## src/rtl/input_ram_writer_pkg.sv

```systemverilog
// Shared constants and types for the SNN input-image path: image geometry,
// RAM address width and the UART-to-RAM writer state encoding.
package input_ram_writer_pkg;

  localparam int NUM_PIXELS = 784;
  localparam int PIX_ADDR_W = 10;
  localparam int IMG_BYTES  = NUM_PIXELS / 8;

  typedef enum logic [0:0] {
    ST_IDLE  = 1'b0,
    ST_SHIFT = 1'b1
  } wr_state_e;

  // Flat RAM address of bit `bit_idx` of image byte `byte_idx` (LSB-first unpacking).
  function automatic int unsigned pixel_addr(input int unsigned byte_idx,
                                             input int unsigned bit_idx);
    return (byte_idx * 8) + bit_idx;
  endfunction

endpackage

```

## src/rtl/input_ram_writer_if.sv

```systemverilog
// Bundle between the UART receiver, the image writer and the input RAM write port.
interface input_ram_writer_if #(
  parameter int ADDR_W = 10
) ();

  // rx_rdy is a one-cycle valid strobe qualifying rx_data; there is no ready
  // back to the receiver, so a byte the writer cannot hold is dropped and
  // flagged on the sticky overrun output.
  logic [7:0]        rx_data;
  logic              rx_rdy;
  logic              we;
  logic [ADDR_W-1:0] waddr;
  logic              wdata;
  logic              busy;
  logic              done;
  logic              overrun;

  modport master (
    output rx_data, rx_rdy,
    input  we, waddr, wdata, busy, done, overrun
  );

  modport slave (
    input  rx_data, rx_rdy,
    output we, waddr, wdata, busy, done, overrun
  );

endinterface

```

## src/rtl/input_ram_writer.sv

```systemverilog
// Unpacks UART image bytes LSB-first into one-bit writes of the 784-entry
// input RAM, one pixel per clock, with a one-byte holding buffer.
module input_ram_writer #(
  parameter int NUM_PIXELS = input_ram_writer_pkg::NUM_PIXELS,
  parameter int ADDR_W     = input_ram_writer_pkg::PIX_ADDR_W
) (
  input  logic                           clk,
  input  logic                           rst,
  input_ram_writer_if.slave              bus,
  output input_ram_writer_pkg::wr_state_e dbg_state
);
  import input_ram_writer_pkg::*;

  localparam logic [ADDR_W-1:0] PIX_LAST = ADDR_W'(NUM_PIXELS - 1);

  wr_state_e         state_q, state_d;
  logic [7:0]        shreg_q, shreg_d;
  logic [2:0]        bcnt_q, bcnt_d;
  logic [ADDR_W-1:0] pcnt_q, pcnt_d;
  logic [7:0]        pend_q, pend_d;
  logic              pend_vld_q, pend_vld_d;
  logic              overrun_q, overrun_d;
  logic              we_q, we_d;
  logic [ADDR_W-1:0] waddr_q, waddr_d;
  logic              wdata_q, wdata_d;
  logic              done_q, done_d;
  logic              busy_q, busy_d;

  logic              in_shift;
  logic              active;
  logic [7:0]        cur_byte;
  logic [2:0]        cur_idx;
  logic              last_pix;

  // In IDLE a strobed byte is consumed straight from rx_data so its bit 0 is
  // written on the very next cycle; in SHIFT the shift register is the source.
  always_comb begin
    in_shift = (state_q == ST_SHIFT);
    active   = in_shift || bus.rx_rdy;
    cur_byte = in_shift ? shreg_q : bus.rx_data;
    cur_idx  = in_shift ? bcnt_q : 3'd0;
    last_pix = (pcnt_q == PIX_LAST);

    state_d    = state_q;
    shreg_d    = shreg_q;
    bcnt_d     = bcnt_q;
    pcnt_d     = pcnt_q;
    pend_d     = pend_q;
    pend_vld_d = pend_vld_q;
    overrun_d  = overrun_q;
    we_d       = 1'b0;
    waddr_d    = waddr_q;
    wdata_d    = wdata_q;
    done_d     = 1'b0;

    if (active) begin
      we_d    = 1'b1;
      wdata_d = cur_byte[0];
      waddr_d = pcnt_q;
      done_d  = last_pix;
      pcnt_d  = last_pix ? '0 : pcnt_q + 1'b1;
      shreg_d = {1'b0, cur_byte[7:1]};
      bcnt_d  = cur_idx + 3'd1;
      state_d = ST_SHIFT;

      if (cur_idx == 3'd7) begin
        // Last bit of the byte: chain the next byte with no idle cycle.
        bcnt_d = 3'd0;
        if (pend_vld_q) begin
          shreg_d    = pend_q;
          pend_vld_d = bus.rx_rdy;
          if (bus.rx_rdy) begin
            pend_d = bus.rx_data;
          end
        end else if (bus.rx_rdy) begin
          shreg_d = bus.rx_data;
        end else begin
          state_d = ST_IDLE;
        end
      end else if (in_shift && bus.rx_rdy) begin
        if (!pend_vld_q) begin
          pend_d     = bus.rx_data;
          pend_vld_d = 1'b1;
        end else begin
          overrun_d = 1'b1;
        end
      end
    end

    // Stays high through the done cycle and drops one cycle later if nothing is queued.
    busy_d = active || (pcnt_d != '0) || pend_vld_d;
  end

  always_ff @(posedge clk) begin
    if (rst) begin
      state_q    <= ST_IDLE;
      shreg_q    <= '0;
      bcnt_q     <= '0;
      pcnt_q     <= '0;
      pend_q     <= '0;
      pend_vld_q <= 1'b0;
      overrun_q  <= 1'b0;
      we_q       <= 1'b0;
      waddr_q    <= '0;
      wdata_q    <= 1'b0;
      done_q     <= 1'b0;
      busy_q     <= 1'b0;
    end else begin
      state_q    <= state_d;
      shreg_q    <= shreg_d;
      bcnt_q     <= bcnt_d;
      pcnt_q     <= pcnt_d;
      pend_q     <= pend_d;
      pend_vld_q <= pend_vld_d;
      overrun_q  <= overrun_d;
      we_q       <= we_d;
      waddr_q    <= waddr_d;
      wdata_q    <= wdata_d;
      done_q     <= done_d;
      busy_q     <= busy_d;
    end
  end

  assign bus.we      = we_q;
  assign bus.waddr   = waddr_q;
  assign bus.wdata   = wdata_q;
  assign bus.done    = done_q;
  assign bus.busy    = busy_q;
  assign bus.overrun = overrun_q;
  assign dbg_state   = state_q;

endmodule

```

## src/flat_wrapper.sv

```systemverilog
// flat-port wrapper written by rule: the top's interface ports become plain ports
module input_ram_writer_flat import input_ram_writer_pkg::*;
#(
  parameter int NUM_PIXELS = input_ram_writer_pkg::NUM_PIXELS,
  parameter int ADDR_W     = input_ram_writer_pkg::PIX_ADDR_W
)
  (clk, rst, dbg_state, bus_rx_data, bus_rx_rdy, bus_we, bus_waddr, bus_wdata, bus_busy, bus_done, bus_overrun);
  input_ram_writer_if #(.ADDR_W(ADDR_W)) bus_i ();
  input  logic clk;
  input  logic rst;
  output input_ram_writer_pkg::wr_state_e dbg_state;
  input wire logic [$bits(bus_i.rx_data)-1:0] bus_rx_data;
  input wire logic [$bits(bus_i.rx_rdy)-1:0] bus_rx_rdy;
  output wire logic [$bits(bus_i.we)-1:0] bus_we;
  output wire logic [$bits(bus_i.waddr)-1:0] bus_waddr;
  output wire logic [$bits(bus_i.wdata)-1:0] bus_wdata;
  output wire logic [$bits(bus_i.busy)-1:0] bus_busy;
  output wire logic [$bits(bus_i.done)-1:0] bus_done;
  output wire logic [$bits(bus_i.overrun)-1:0] bus_overrun;
  assign bus_i.rx_data = bus_rx_data;
  assign bus_i.rx_rdy = bus_rx_rdy;
  assign bus_we = bus_i.we;
  assign bus_waddr = bus_i.waddr;
  assign bus_wdata = bus_i.wdata;
  assign bus_busy = bus_i.busy;
  assign bus_done = bus_i.done;
  assign bus_overrun = bus_i.overrun;
  input_ram_writer #(.NUM_PIXELS(NUM_PIXELS), .ADDR_W(ADDR_W)) u_core (.clk(clk), .rst(rst), .bus(bus_i), .dbg_state(dbg_state));
endmodule
```

## config.mk

```make
export PLATFORM = ihp-sg13g2
export DESIGN_NAME = input_ram_writer_flat
export DESIGN_NICKNAME = d
export VERILOG_FILES = /design/src/rtl/input_ram_writer_pkg.sv /design/src/rtl/input_ram_writer_if.sv /design/src/rtl/input_ram_writer.sv /design/src/flat_wrapper.sv
export SDC_FILE = /design/constraint.sdc
export NUM_CORES = 1
export LEC_CHECK = 0
export ABC_AREA = 0
export BUFFER_PORTS_ARGS = -buffer_cell sg13g2_buf_4
export CELL_PAD_IN_SITES_DETAIL_PLACEMENT = 1
export CELL_PAD_IN_SITES_GLOBAL_PLACEMENT = 2
export CORE_AREA = 18 18 119 122
export CTS_CLUSTER_SIZE = 6
export DETAILED_ROUTE_END_ITERATION = 7
export DIE_AREA = 0 0 137 140
export GPL_ROUTABILITY_DRIVEN = 0
export HOLD_SLACK_MARGIN = 0.02
export PLACE_DENSITY_LB_ADDON = 0.05
export SKIP_CTS_REPAIR_TIMING = 1
export SLEW_MARGIN = 20
export SYNTH_ARGS = -nofsm -noshare
export SYNTH_HDL_FRONTEND = slang
export SYNTH_SLANG_ARGS = --single-unit
```

## constraint.sdc

```tcl
create_clock -name clk -period 2.2 [get_ports clk]
set_input_delay 0.44 -clock clk [delete_from_list [all_inputs] [get_ports clk]]
set_output_delay 0.44 -clock clk [all_outputs]
set_load 0.005 [all_outputs]
```

Word-level counts from Yosys, hierarchy flattened
Cells that the tools add are included.
{"block": "word_totals", "ff_bits": 46, "latch_bits": 0, "mem_bits_rw": 0, "rom_bits": 0, "out_inout_bits": 16, "elab_cells": 51, "n_memories": 0}
{"block": "classes", "addsub": 2, "n_mul": 0, "n_div": 0, "order_cmp": 0, "eq_ne": 5, "shifts": 0, "n_mux": 21, "bitwise_logic": 2, "reduce_logical": 9}
{"op": "$mux W8", "n": 9}
{"op": "$mux W10", "n": 2}
{"op": "$add A10 B1 Y10 const B", "n": 1}
{"op": "$eq A10 B10 Y1 const B", "n": 1}
{"op": "$reduce_bool A10 Y1", "n": 1}
{"op": "$mux W1", "n": 8}
{"op": "$mux W3", "n": 2}
{"op": "$reduce_and A5 Y1", "n": 1}
{"op": "$ne A2 B2 Y1 const B", "n": 2}
{"op": "$reduce_and A4 Y1", "n": 1}
{"op": "$add A3 B1 Y3 const B", "n": 1}
{"op": "$eq A3 B3 Y1 const B", "n": 1}
{"op": "$logic_or A1 B1 Y1", "n": 3}
{"op": "$ne A2 B1 Y1 const B", "n": 1}
{"op": "$not A1 Y1", "n": 2}
{"op": "$reduce_bool A2 Y1", "n": 1}
{"op": "$reduce_or A2 Y1", "n": 1}
{"op": "$logic_and A1 B1 Y1", "n": 1}

Logic depth before layout (Yosys ltp)
Gate-level depths: netlist (run 1).
{"block": "logic_depth", "depth_word": 6, "ltp_mapped": 7, "mapped_depth_nobuf": 5}

Worst setup path after synthesis (run 1)
No wires, ideal clock.
{"block": "synth_path", "kind": "input-to-reg", "from": "input bus_rx_rdy", "to": "register u_core.busy_q, in the netlist u_core.bus.busy", "setup_time_ns": 0.123, "arrival_ns": 1.209, "required_ns": 2.077, "slack_ns": 0.868, "path_stages": 6, "path_buffers": 1, "path_cell_list": "buf_2 > o21ai_1 > nor3_1 > and2_1 > a21o_1 > o21ai_1"}
{"block": "synth_via", "elab_chain_len": 5, "elab_cells_between_ends": 10, "cone_classes": "mux: 5; reduce/logical: 5"}
{"element": "start: declaration", "line_no": "flat_wrapper.sv:13", "text": "input wire logic [$bits(bus_i.rx_rdy)-1:0] bus_rx_rdy;"}
{"element": "$logic_or A1 B1 Y1 or $logic_and A1 B1 Y1 (tied branches)", "line_no": "input_ram_writer.sv:39, input_ram_writer.sv:80"}
{"element": "$mux W10 or $mux W1 (tied branches)", "line_no": "input_ram_writer.sv:56, input_ram_writer.sv:80"}
{"element": "$reduce_bool A10 Y1 or $mux W1 (tied branches)", "line_no": "input_ram_writer.sv:91, input_ram_writer.sv:66"}
{"element": "$logic_or A1 B1 Y1 or $mux W1 (tied branches)", "line_no": "input_ram_writer.sv:91, input_ram_writer.sv:56"}
{"element": "$logic_or A1 B1 Y1 *", "line_no": "input_ram_writer.sv:91", "text": "busy_d = active || (pcnt_d != '0) || pend_vld_d;"}
{"element": "end signal: assignment", "line_no": "input_ram_writer.sv:120", "text": "busy_q <= busy_d;"}
{"element": "end: declaration", "line_no": "input_ram_writer.sv:27", "text": "logic busy_q, busy_d;"}
Every way passes the cells marked *; elsewhere a longest branch is shown, timed or not.
A chain may end at the register's enable or synchronous reset.

Worst setup path in the final report (run 1)
{"block": "layout_path", "from": "register u_core.state_q, in the netlist u_core.dbg_state", "to": "register u_core.pend_q[4]"}
{"block": "layout_via", "elab_chain_len": 4, "elab_cells_between_ends": 10, "cone_classes": "eq/ne: 4; mux: 2; reduce/logical: 4"}
{"element": "start: declaration", "line_no": "input_ram_writer.sv:16", "text": "wr_state_e state_q, state_d;"}
{"element": "start signal: assignment", "line_no": "input_ram_writer.sv:109", "text": "state_q <= state_d;"}
{"element": "$mux W3", "line_no": "input_ram_writer.sv:41", "text": "cur_idx = in_shift ? bcnt_q : 3'd0;"}
{"element": "$eq A3 B3 Y1", "line_no": "input_ram_writer.sv:66", "text": "if (cur_idx == 3'd7) begin"}
{"element": "$ne A2 B1 Y1 (no line) (tied with other cells)"}
{"element": "$reduce_and A5 Y1 (no line)"}
{"element": "end signal: assignment", "line_no": "input_ram_writer.sv:113", "text": "pend_q <= pend_d;"}
{"element": "end: declaration", "line_no": "input_ram_writer.sv:20", "text": "logic [7:0] pend_q, pend_d;"}
Several ways; a longest one is shown, not always the timed one.

==> results.py, run 1 <==
metrics = {
    "power_and_ir_drop": {
        "vdd_drop_max_v": 0.00374,
        "leakage_uw": 0.316,
        "power.density_nw_per_um2": 327,
        "power.total_uw": 1660,
    },
    "cells_and_area": {
        "fill_cells": 696,
        "final-seq-area_sq_um": 2250,
        "multiInputGateArea_sq_um": 1850,
        "fin_cells": 316,
        "area_delta_synth_final_pct": 18.9,
        "drive_above_1_share_pct": 16.1,
        "diodes": 0,
        "nets": 327,
    },
    "yosys": {
        "synth_seq_area_share_pct": 52.7,
        "synth_warnings": 1,
        "syn_inst": 232,
        "syn_area_per_cell_sq_um": 18.4,
        "synth_area_sq_um": 4280,
        "synth_seq_cells": 46,
        "yosysUniqueCellTypes": 30,
    },
    "timing": {
        "clock.fmax_mhz": 684,
        "rsz0062_at_grt": "false",
        "period_share_pct": 66.4,
        "finalCriticalPeriod_ps": 1460,
        "finalSetupViolations": 0,
        "worstMarginPinSlew_ps": 396,
        "hold_viol_final": 0,
        "drv_fanout": 0,
        "fin_tns_setup_ps": 0,
        "relSlewSlack_pct": 84.2,
        "skew_ps": 4.88,
        "setup_ws_ps": 739,
        "slew_violations": 0,
    },
    "worst_setup_path": {
        "slowest_delay_ps": 330,
        "path_cells": "nand4_1 -> or2_1 -> nand4_1 -> buf_1 -> mux2_1 -> nor2b_1",
        "start_kind": "flip-flop",
        "required_ps": 2310,
        "worstPathMaxFanout": 8,
        "cp_slowest_cell": "nand4_1",
        "cp-end-kind": "flip-flop",
        "crit_type": "flip-flop to flip-flop",
        "critical_path.most_common_cell": "nand4_1",
        "arrival_ps": 1570,
    },
    "drt": {
        "antenna_left": 0,
        "vias": 1691,
        "drt_wl_total_um": 7050,
        "drt_iter0_markers": 71,
        "drcViolationCount": 0,
        "via_per_inst": 5.35,
        "wire_per_inst_um": 22.3,
        "dr.pass1.iters": 4,
    },
    "floorplan": {
        "die_y_um": 140,
        "fp-row-count": 27,
        "fp.dieArea_sq_um": 19200,
        "die_x_um": 137,
        "pin_count": 27,
        "well_tap_count": 0,
        "core-area_sq_um": 10200,
        "initial_core_util_pct": 41.8,
    },
    "run": {
        "cap_violations": 0,
    },
    "grt": {
        "grt_max_degree": 9,
        "grt_overflow": 0,
        "grt_pass1_vias": 1915,
        "grt_usage_pct": 5.50,
        "antenna_found_initial": 0,
        "grt_pass1_wl_um": 11900,
    },
    "hold_path": {
        "hp-class": "flip-flop to flip-flop",
    },
    "clock_network": {
        "clock_sinks": 46,
        "cts_buffer_depth": 2,
        "cts_buffers": 9,
        "cts_max_level": 3,
        "cts_root_buffer": "buf_4",
        "clk_latency_ps": 230,
        "cts_tree": "built",
        "clk_pin_slew_worst_paths_ps": 40,
    },
    "placed_design": {
        "dp_hpwl_um": 5480,
        "dp_worst_setup_slack_ps": 689,
        "numPlacedInstances": 305,
        "port_buffers": 26,
    },
    "outcome": {
        "status": "finished clean",
    },
}
==> per-stage QoR <==
stage	utilization [%]	hold slack [ps]	cell area [sq um]
floorplan	-	278	4610
global placement	48.3	288	4950
detailed placement	48.3	290	4950
CTS	49.7	305	5090
global route	49.7	321	5090
finish	49.7	299	5090
==> flip-flops by register name (all words and copies together) (netlist names), 3 cells and up <==
register / flops
u_core.bcnt_q: 3
u_core.bus.waddr: 10
u_core.pcnt_q: 10
u_core.pend_q: 8
u_core.shreg_q: 8
==> layer usage <==
layer | routed length [um] | up-vias | global-route usage [%]
Metal4 | 26 | 0 | 0
Metal1 | - | 939 | -
Metal2 | 3660 | 744 | 13.5
Metal3 | 3360 | 8 | 9.06
Metal5 | 0 | - | 0
==> critical path, delay by kind of cell (launching register included) <==
kind	cells	cell delay, ps
mux	1	220
buf+inv	1	230
flops	1	260
simple gates	4	630
==> power by group <==
part,internal [uW],switching [uW],total (uW)
Clock,153,183,337
Sequential,1170,16.3,1180
Combinational,72.1,70.9,143
Total,1390,271,1660
==> synth_stat cells <==
| cell | n | area [sq um] |
|---|---|---|
| a21oi_2 | 7 | 102 |
| dfrbpq_1 | 46 | 2250 |
| buf_1 | 10 | 72.6 |
| or2_1 | 4 | 36.3 |
| a22oi_1 | 2 | 21.7 |
| mux2_1 | 30 | 544 |
| tiehi | 1 | 7.26 |
| and2_1 | 1 | 9.07 |
| xnor2_1 | 7 | 102 |
| a21oi_1 | 17 | 154 |
| nor2b_1 | 11 | 99.8 |
| or3_1 | 1 | 12.7 |
| nand2_1 | 34 | 247 |
| nand3_1 | 1 | 9.07 |
| o21ai_1 | 7 | 63.5 |
| and4_1 | 1 | 14.5 |
| nor4_1 | 3 | 32.7 |
| a21o_1 | 2 | 25.4 |
| buf_2 | 2 | 18.1 |
| buf_4 | 1 | 14.5 |
| buf_16 | 1 | 45.4 |
| xor2_1 | 3 | 43.5 |
| nor2_2 | 1 | 10.9 |
| inv_1 | 3 | 16.3 |
| nand2b_1 | 2 | 18.1 |
| nor2_1 | 17 | 123 |
| nand4_1 | 5 | 54.4 |
| or4_1 | 1 | 14.5 |
| nor3_1 | 3 | 27.2 |
| nand2_2 | 8 | 87.1 |
==> area by class of cell <==
| type | count | area share, % |
|---|---|---|
| Sequential cell | 46 | 44.3 |
| Clock buffer | 9 | 2.57 |
| Clock inverter | 2 | 0.214 |
| Timing Repair Buffer | 42 | 9.69 |
| Inverter | 3 | 0.321 |
| Tie cell | 46 | 6.56 |
| Multi-Input combinational cell | 168 | 36.4 |
==> worst paths after layout <==
path / slack (ps) / to / cells past startpoint / from
max reg2reg: 740 / u_core.pend_q[4]$_SDFFE_PP0P_ / 6 / u_core.dbg_state$_SDFFE_PP0P_
min reg2reg: 300 / u_core.bus.waddr[5]$_SDFFE_PP0P_ / 2 / u_core.bus.waddr[5]$_SDFFE_PP0P_
min: 300 / u_core.bus.waddr[5]$_SDFFE_PP0P_ / 2 / u_core.bus.waddr[5]$_SDFFE_PP0P_
max: 740 / u_core.pend_q[4]$_SDFFE_PP0P_ / 6 / u_core.dbg_state$_SDFFE_PP0P_
==> kinds of logic (layout without fill, tap and decap cells) <==
logic type                count (synthesis)  after routing  share of synthesized area, %
muxes                                    30             30                          12.7
buffers and inverters                    17             56                          3.90
DFF                                      46             46                          52.7
xor gates and xnor gates                 10             10                          3.39
AOI/OAI and AO/OA                        35             35                          8.56
other                                     1             46                         0.170
and+or+nand+nor                          93             93                          18.6
==> cell usage in the layout, fill, tap and decap left out <==
cell type,count
a21o_1,2
a21oi_1,17
a21oi_2,7
a22oi_1,2
and2_1,1
and4_1,1
buf_1,16
buf_4,35
dfrbpq_1,46
inv_1,5
mux2_1,30
nand2_1,34
nand2_2,8
nand2b_1,2
nand3_1,1
nand4_1,5
nor2_1,17
nor2_2,1
nor2b_1,11
nor3_1,3
nor4_1,3
o21ai_1,7
or2_1,4
or3_1,1
or4_1,1
tiehi,46
xnor2_1,7
xor2_1,3
No activity file was read; power rests on OpenSTA's default activity.
==> run 2, diff against run 1 <==
Settings changed: ABC_AREA 0 to 1, CORE_AREA 18 18 119 122 to 18 18 129 132, DIE_AREA 0 0 137 140 to 0 0 147 150.
Clock period 2.2 ns to 1.3 ns, I/O delays scaled along.
==> run 2 against run 1 <==
Effect of this change:
- flip-flop and latch count stayed put
- cell count is 17% higher
- non-clock buffer count is 20 higher
- clock power is 71% higher
- critical path depth is 5 higher
- register-to-register slack worse by 680 ps
- core utilization is 7.8 points lower
- combinational power is 51% higher
- sequential share of layout area is 0.15 points higher
==> results.py, run 2 <==
metrics = {
    "floorplan": {
        "fp.dieArea_sq_um": 22100,
        "fp-row-count": 29,
        "die_y_um": 150,
        "pin_count": 27,
        "initial_core_util_pct": 33.7,
        "well_tap_count": 0,
        "die_x_um": 147,
        "core-area_sq_um": 12100,
    },
    "yosys": {
        "synth_xor_area_share_pct": 0.356,
        "yosysTopAreaCell": "dfrbpq_1",
        "synth.area.top_cells": "dfrbpq_1 55%, o21ai_1 7.3%, nor2_1 6.6%",
        "ys.flop_type": "dfrbpq_1",
        "synth_comb_area_leader": "simple AND/OR/NAND/NOR gates",
        "synth-compound-area-share_pct": 14.7,
        "synth_top_area_share_pct": 55.3,
        "synth_area_sq_um": 4070,
        "yosysMostFrequentCell": "dfrbpq_1",
        "synth-simple-area-share_pct": 21.7,
        "synthMuxAreaShare_pct": 0,
        "synth_seq_cells": 46,
        "yosysUniqueCellTypes": 23,
        "synth_seq_area_share_pct": 55.3,
        "syn_inst": 263,
        "syn_area_per_cell_sq_um": 15.5,
        "ys_top_cells_by_count": "46 x dfrbpq_1, 37 x nor2_1, 34 x nand2_1",
        "synth_warnings": 1,
    },
    "power_and_ir_drop": {
        "leakage_uw": 0.427,
        "power.total_uw": 2790,
        "vdd_drop_max_v": 0.00677,
        "power.density_nw_per_um2": 549,
    },
    "timing": {
        "hold_viol_final": 0,
        "rsz0062_at_grt": "true",
        "relSlewSlack_pct": 91.0,
        "clock.fmax_mhz": 803,
        "finalSetupViolations": 0,
        "slew_violations": 0,
        "fin_tns_setup_ps": 0,
        "skew_ps": 4.80,
        "period_share_pct": 95.8,
        "worstMarginPinSlew_ps": 226,
        "drv_fanout": 0,
        "finalCriticalPeriod_ps": 1250,
    },
    "drt": {
        "drcViolationCount": 0,
        "dr.pass1.iters": 4,
        "vias": 1837,
        "drt_iter0_markers": 66,
        "drt_wl_total_um": 7430,
        "wire_per_inst_um": 20.1,
        "antenna_left": 0,
        "via_per_inst": 4.98,
    },
    "cells_and_area": {
        "final_cell_mix": "46 x tiehi, 45 x dfrbpq_1, 35 x nor2_1, 35 x buf_4",
        "drive_above_1_share_pct": 14.4,
        "nets": 380,
        "diodes": 0,
        "final_common_cell": "tiehi",
        "area_delta_synth_final_pct": 24.7,
    },
    "clock_network": {
        "clock_sinks": 46,
        "cts_root_buffer": "buf_4",
        "cts_tree": "built",
        "cts_max_level": 3,
        "cts_buffers": 9,
        "clk_latency_ps": 230,
        "cts_buffer_depth": 2,
        "clk_pin_slew_worst_paths_ps": 50,
    },
    "worst_setup_path": {
        "worstPathMaxFanout": 5,
        "crit_type": "flip-flop to flip-flop",
        "r2r-start": "u_core.dbg_state$_SDFFE_PP0P_",
        "required_ps": 1410,
        "r2r_end": "u_core.bus.busy$_SDFF_PP0_",
        "cp-end-kind": "flip-flop",
        "slowest_delay_ps": 190,
        "path_buf_inv": 2,
        "critical_path.top_delay_family": "simple AND/OR/NAND/NOR gates",
        "worstRegToRegCells": 11,
        "arrival_ps": 1360,
        "start_kind": "flip-flop",
        "path_cells": "buf_2 -> nor2_2 -> nor2_2 -> nand4_1 -> buf_2 -> nor2_2 -> nand3_1 -> nand2_1 -> nand2_1 -> nand2_1 -> nand3_1",
        "cp_slowest_cell": "dfrbpq_1",
        "r2r_slack_ps": 50,
    },
    "placed_design": {
        "port_buffers": 26,
        "dp_hpwl_um": 5850,
    },
    "hold_path": {
        "hp-class": "primary input to flip-flop",
        "min-delay-start": "rst",
        "whs_path_depth": 2,
        "min_to": "u_core.pcnt_q[7]$_SDFF_PP0_",
    },
    "grt": {
        "grt_pass1_vias": 2089,
        "grt_usage_pct": 4.95,
        "grt_overflow": 0,
        "antenna_found_initial": 0,
        "grt_pass1_wl_um": 12100,
        "grt_max_degree": 9,
    },
    "run": {
        "cap_violations": 0,
    },
    "outcome": {
        "status": "finished clean",
    },
}
==> run 2: cell count changes in the layout (fill, tap and decap cells not counted), sizes merged, moves of 6 or more <==
cell,previous run,this run
nor2b,11,3
nor3,3,10
buf,51,71
nand2,42,34
mux2,30,0
inv,5,31
xnor2,7,1
o21ai,7,33
nor2,18,42
==> run 2: routing by layer <==
layer / track usage [%] / routed length (um) / up-vias
Metal5: 0 / 0 / -
Metal4: 0 / 2 / 0
Metal3: 7.89 / 3310 / 2
Metal2: 12.5 / 4120 / 779
Metal1: - / - / 1056
==> run 2: kinds of logic after synthesis <==
family | Yosys count
flops | 46
compound gates | 65
buf+inv | 41
other cells | 1
xor+xnor | 1
simple gates | 109
==> run 2: area by class of cell <==
class	count	area [sq um]
Fill cell	881	7020
Clock inverter	2	10.9
Sequential cell	46	2260
Timing Repair Buffer	62	684
Tie cell	46	334
Clock buffer	9	131
Inverter	29	158
Multi-Input combinational cell	175	1510
==> run 2: worst max path at each step <==
stage	start	end	slack (ps)	cells past startpoint
after CTS	u_core.pcnt_q[1]$_SDFF_PP0_	u_core.bus.busy$_SDFF_PP0_	-20	9
after detailed placement	bus_rx_rdy	u_core.bus.busy$_SDFF_PP0_	-80	10
final	u_core.dbg_state$_SDFFE_PP0P_	u_core.bus.busy$_SDFF_PP0_	50	11
after global placement	bus_rx_rdy	u_core.bus.busy$_SDFF_PP0_	-20	10
after floorplan	u_core.dbg_state$_SDFFE_PP0P_	u_core.bus.busy$_SDFF_PP0_	120	10
after global routing	u_core.dbg_state$_SDFFE_PP0P_	u_core.bus.busy$_SDFF_PP0_	-60	11
==> run 2: report_power, final <==
| group | internal (uW) | total, uW | switching [uW] |
|---|---|---|---|
| clock network | 259 | 576 | 317 |
| logic | 90.7 | 216 | 125 |
| registers | 1980 | 2000 | 18.9 |
| total | 2330 | 2790 | 461 |
==> run 2: stage by stage <==
step / area (sq um) / setup slack [ps] / utilization, % / instances / hold slack [ps]
detailed placement: 4810 / -77.9 / 39.7 / 343 / 283
finish: 5080 / 54.3 / 42.0 / 369 / 187
floorplan: 4400 / 118 / - / 308 / 266
global placement: 4810 / -15.1 / 39.7 / 343 / 281
CTS: 4950 / -23.6 / 40.9 / 354 / 182
global route: 5080 / -57.9 / 42.0 / 369 / 165
==> run 3, diff against run 2 <==
Settings changed: BUFFER_PORTS_ARGS -buffer_cell sg13g2_buf_4 to unset, CORE_AREA 18 18 129 132 to 18 18 126 129, DIE_AREA 0 0 147 150 to 0 0 144 147, DONT_BUFFER_PORTS set to 1, SLEW_MARGIN 20 to 40.
==> run 3 against run 2 <==
Effect of this change:
- register-to-register slack improved by 60 ps
- sequential share of layout area increased by 4.2 points
- clock power about the same
- combinational power decreased by 22%
==> results.py, run 3 (synthesis gave the netlist of run 2 again) <==
metrics = {
    "floorplan": {
        "fp-row-count": 29,
        "well_tap_count": 0,
        "core-area_sq_um": 11800,
        "initial_core_util_pct": 34.6,
        "die_x_um": 144,
        "fp.dieArea_sq_um": 21200,
        "die_y_um": 147,
        "pin_count": 27,
    },
    "cells_and_area": {
        "fill_cells": 858,
        "drive_above_1_share_pct": 7.46,
        "final_cell_mix": "46 x dfrbpq_1, 46 x tiehi, 36 x nor2_1",
        "area_delta_synth_final_pct": 13.7,
        "finalInstanceArea_sq_um": 4630,
        "diodes": 0,
        "nets": 346,
    },
    "placed_design": {
        "place_area_sq_um": 4410,
        "dp_worst_setup_slack_ps": 63.9,
        "dp_hpwl_um": 5690,
        "port_buffers": 0,
    },
    "drt": {
        "antenna_left": 0,
        "dr.pass1.iters": 4,
        "drt_iter0_markers": 81,
        "via_per_inst": 5.24,
        "drt_wl_total_um": 7450,
        "drcViolationCount": 0,
        "vias": 1755,
        "wire_per_inst_um": 22.2,
    },
    "worst_setup_path": {
        "r2r_slack_ps": 120,
        "arrival_ps": 1290,
        "startpoint": "u_core.dbg_state$_SDFFE_PP0P_",
        "r2r_end": "u_core.pend_q[1]$_SDFFE_PP0P_",
        "path_cells": "nand2_1 -> nor2b_2 -> inv_1 -> nor2_2 -> a21oi_1 -> o21ai_1 -> buf_1 -> o21ai_1 -> a21oi_1",
        "cp_slowest_cell": "dfrbpq_1",
        "start_kind": "flip-flop",
        "slowest_delay_ps": 200,
        "worstPathMaxFanout": 5,
        "crit_type": "flip-flop to flip-flop",
        "crit_end": "u_core.pend_q[1]$_SDFFE_PP0P_",
        "required_ps": 1400,
        "r2r-start": "u_core.dbg_state$_SDFFE_PP0P_",
        "worstRegToRegCells": 9,
        "cp-end-kind": "flip-flop",
    },
    "clock_network": {
        "clk_latency_ps": 230,
        "clock_sinks": 46,
        "clk_pin_slew_worst_paths_ps": 50,
        "cts_tree": "built",
        "cts_buffer_depth": 2,
        "cts_buffers": 9,
        "cts_root_buffer": "buf_4",
        "cts_max_level": 3,
    },
    "grt": {
        "grt_pass1_wl_um": 12000,
        "antenna_found_initial": 0,
        "grt_max_degree": 21,
        "grt_overflow": 0,
        "grt_usage_pct": 5.11,
        "grt_pass1_vias": 1910,
    },
    "timing": {
        "setup_ws_ps": 116,
        "clock.fmax_mhz": 844,
        "hold_viol_final": 0,
        "relSlewSlack_pct": 87.5,
        "skew_ps": 4.50,
        "slew_violations": 0,
        "period_share_pct": 91.1,
        "whs_ps": 80.8,
        "drv_fanout": 0,
        "finalCriticalPeriod_ps": 1180,
        "worstMarginPinSlew_ps": 313,
        "finalSetupViolations": 0,
    },
    "outcome": {
        "status": "finished clean",
    },
    "run": {
        "cap_violations": 0,
    },
    "power_and_ir_drop": {
        "power.density_nw_per_um2": 593,
        "leakage_uw": 0.431,
        "power.total_uw": 2750,
        "vdd_drop_max_v": 0.00388,
    },
    "hold_path": {
        "hp-class": "primary input to flip-flop",
    },
}
run 3: metrics by stage:
step	instances	utilization (%)	TNS (ps)
floorplan	308	-	0
global placement	317	37.5	0
detailed placement	317	37.5	0
CTS	328	38.7	0
global route	335	39.3	-32.6
finish	335	39.3	0
run 3: final cells by class:
cell class | instances | area, sq um | area share [%]
Sequential cell | 46 | 2250 | 48.6
Timing Repair Buffer | 28 | 236 | 5.09
Clock buffer | 9 | 131 | 2.82
Multi-Input combinational cell | 175 | 1510 | 32.6
Inverter | 29 | 158 | 3.41
Tie cell | 46 | 334 | 7.21
Clock inverter | 2 | 10.9 | 0.235
run 3: critical path, delay by kind of cell, from the launching register on:
kind                   cells  cell delay (ps)
AOI/OAI and AO/OA          4              380
and+or+nand+nor            3              250
buffers and inverters      2              230
DFF                        1              200
run 3: worst min-delay path by stage:
| stage | startpoint | endpoint | slack [ps] | cells past startpoint |
|---|---|---|---|---|
| 3_5_place_dp | u_core.shreg_q[4]$_SDFFE_PP0P_ | u_core.shreg_q[4]$_SDFFE_PP0P_ | 290 | 2 |
| 2_1_floorplan | u_core.shreg_q[5]$_SDFFE_PP0P_ | u_core.shreg_q[5]$_SDFFE_PP0P_ | 270 | 2 |
| 5_1_grt | rst | u_core.bus.overrun$_SDFFE_PP0P_ | 60 | 1 |
| 3_3_place_gp | u_core.shreg_q[5]$_SDFFE_PP0P_ | u_core.shreg_q[5]$_SDFFE_PP0P_ | 280 | 2 |
| 6_report | rst | u_core.bus.overrun$_SDFFE_PP0P_ | 80 | 1 |
| 4_1_cts | rst | u_core.bus.overrun$_SDFFE_PP0P_ | 70 | 1 |
run 3: where the power goes:
| part | total (uW) | internal, uW | switching [uW] |
|---|---|---|---|
| clock network | 579 | 259 | 319 |
| logic | 168 | 61.2 | 107 |
| registers | 2000 | 1980 | 21.1 |
| total | 2750 | 2300 | 447 |
run 3: metal layers:
layer	GRT usage, %	vias up	wire, um
Metal1	-	995	-
Metal2	13.3	754	4240
Metal3	7.88	6	3180
Metal4	0	0	30
Metal5	0	-	0
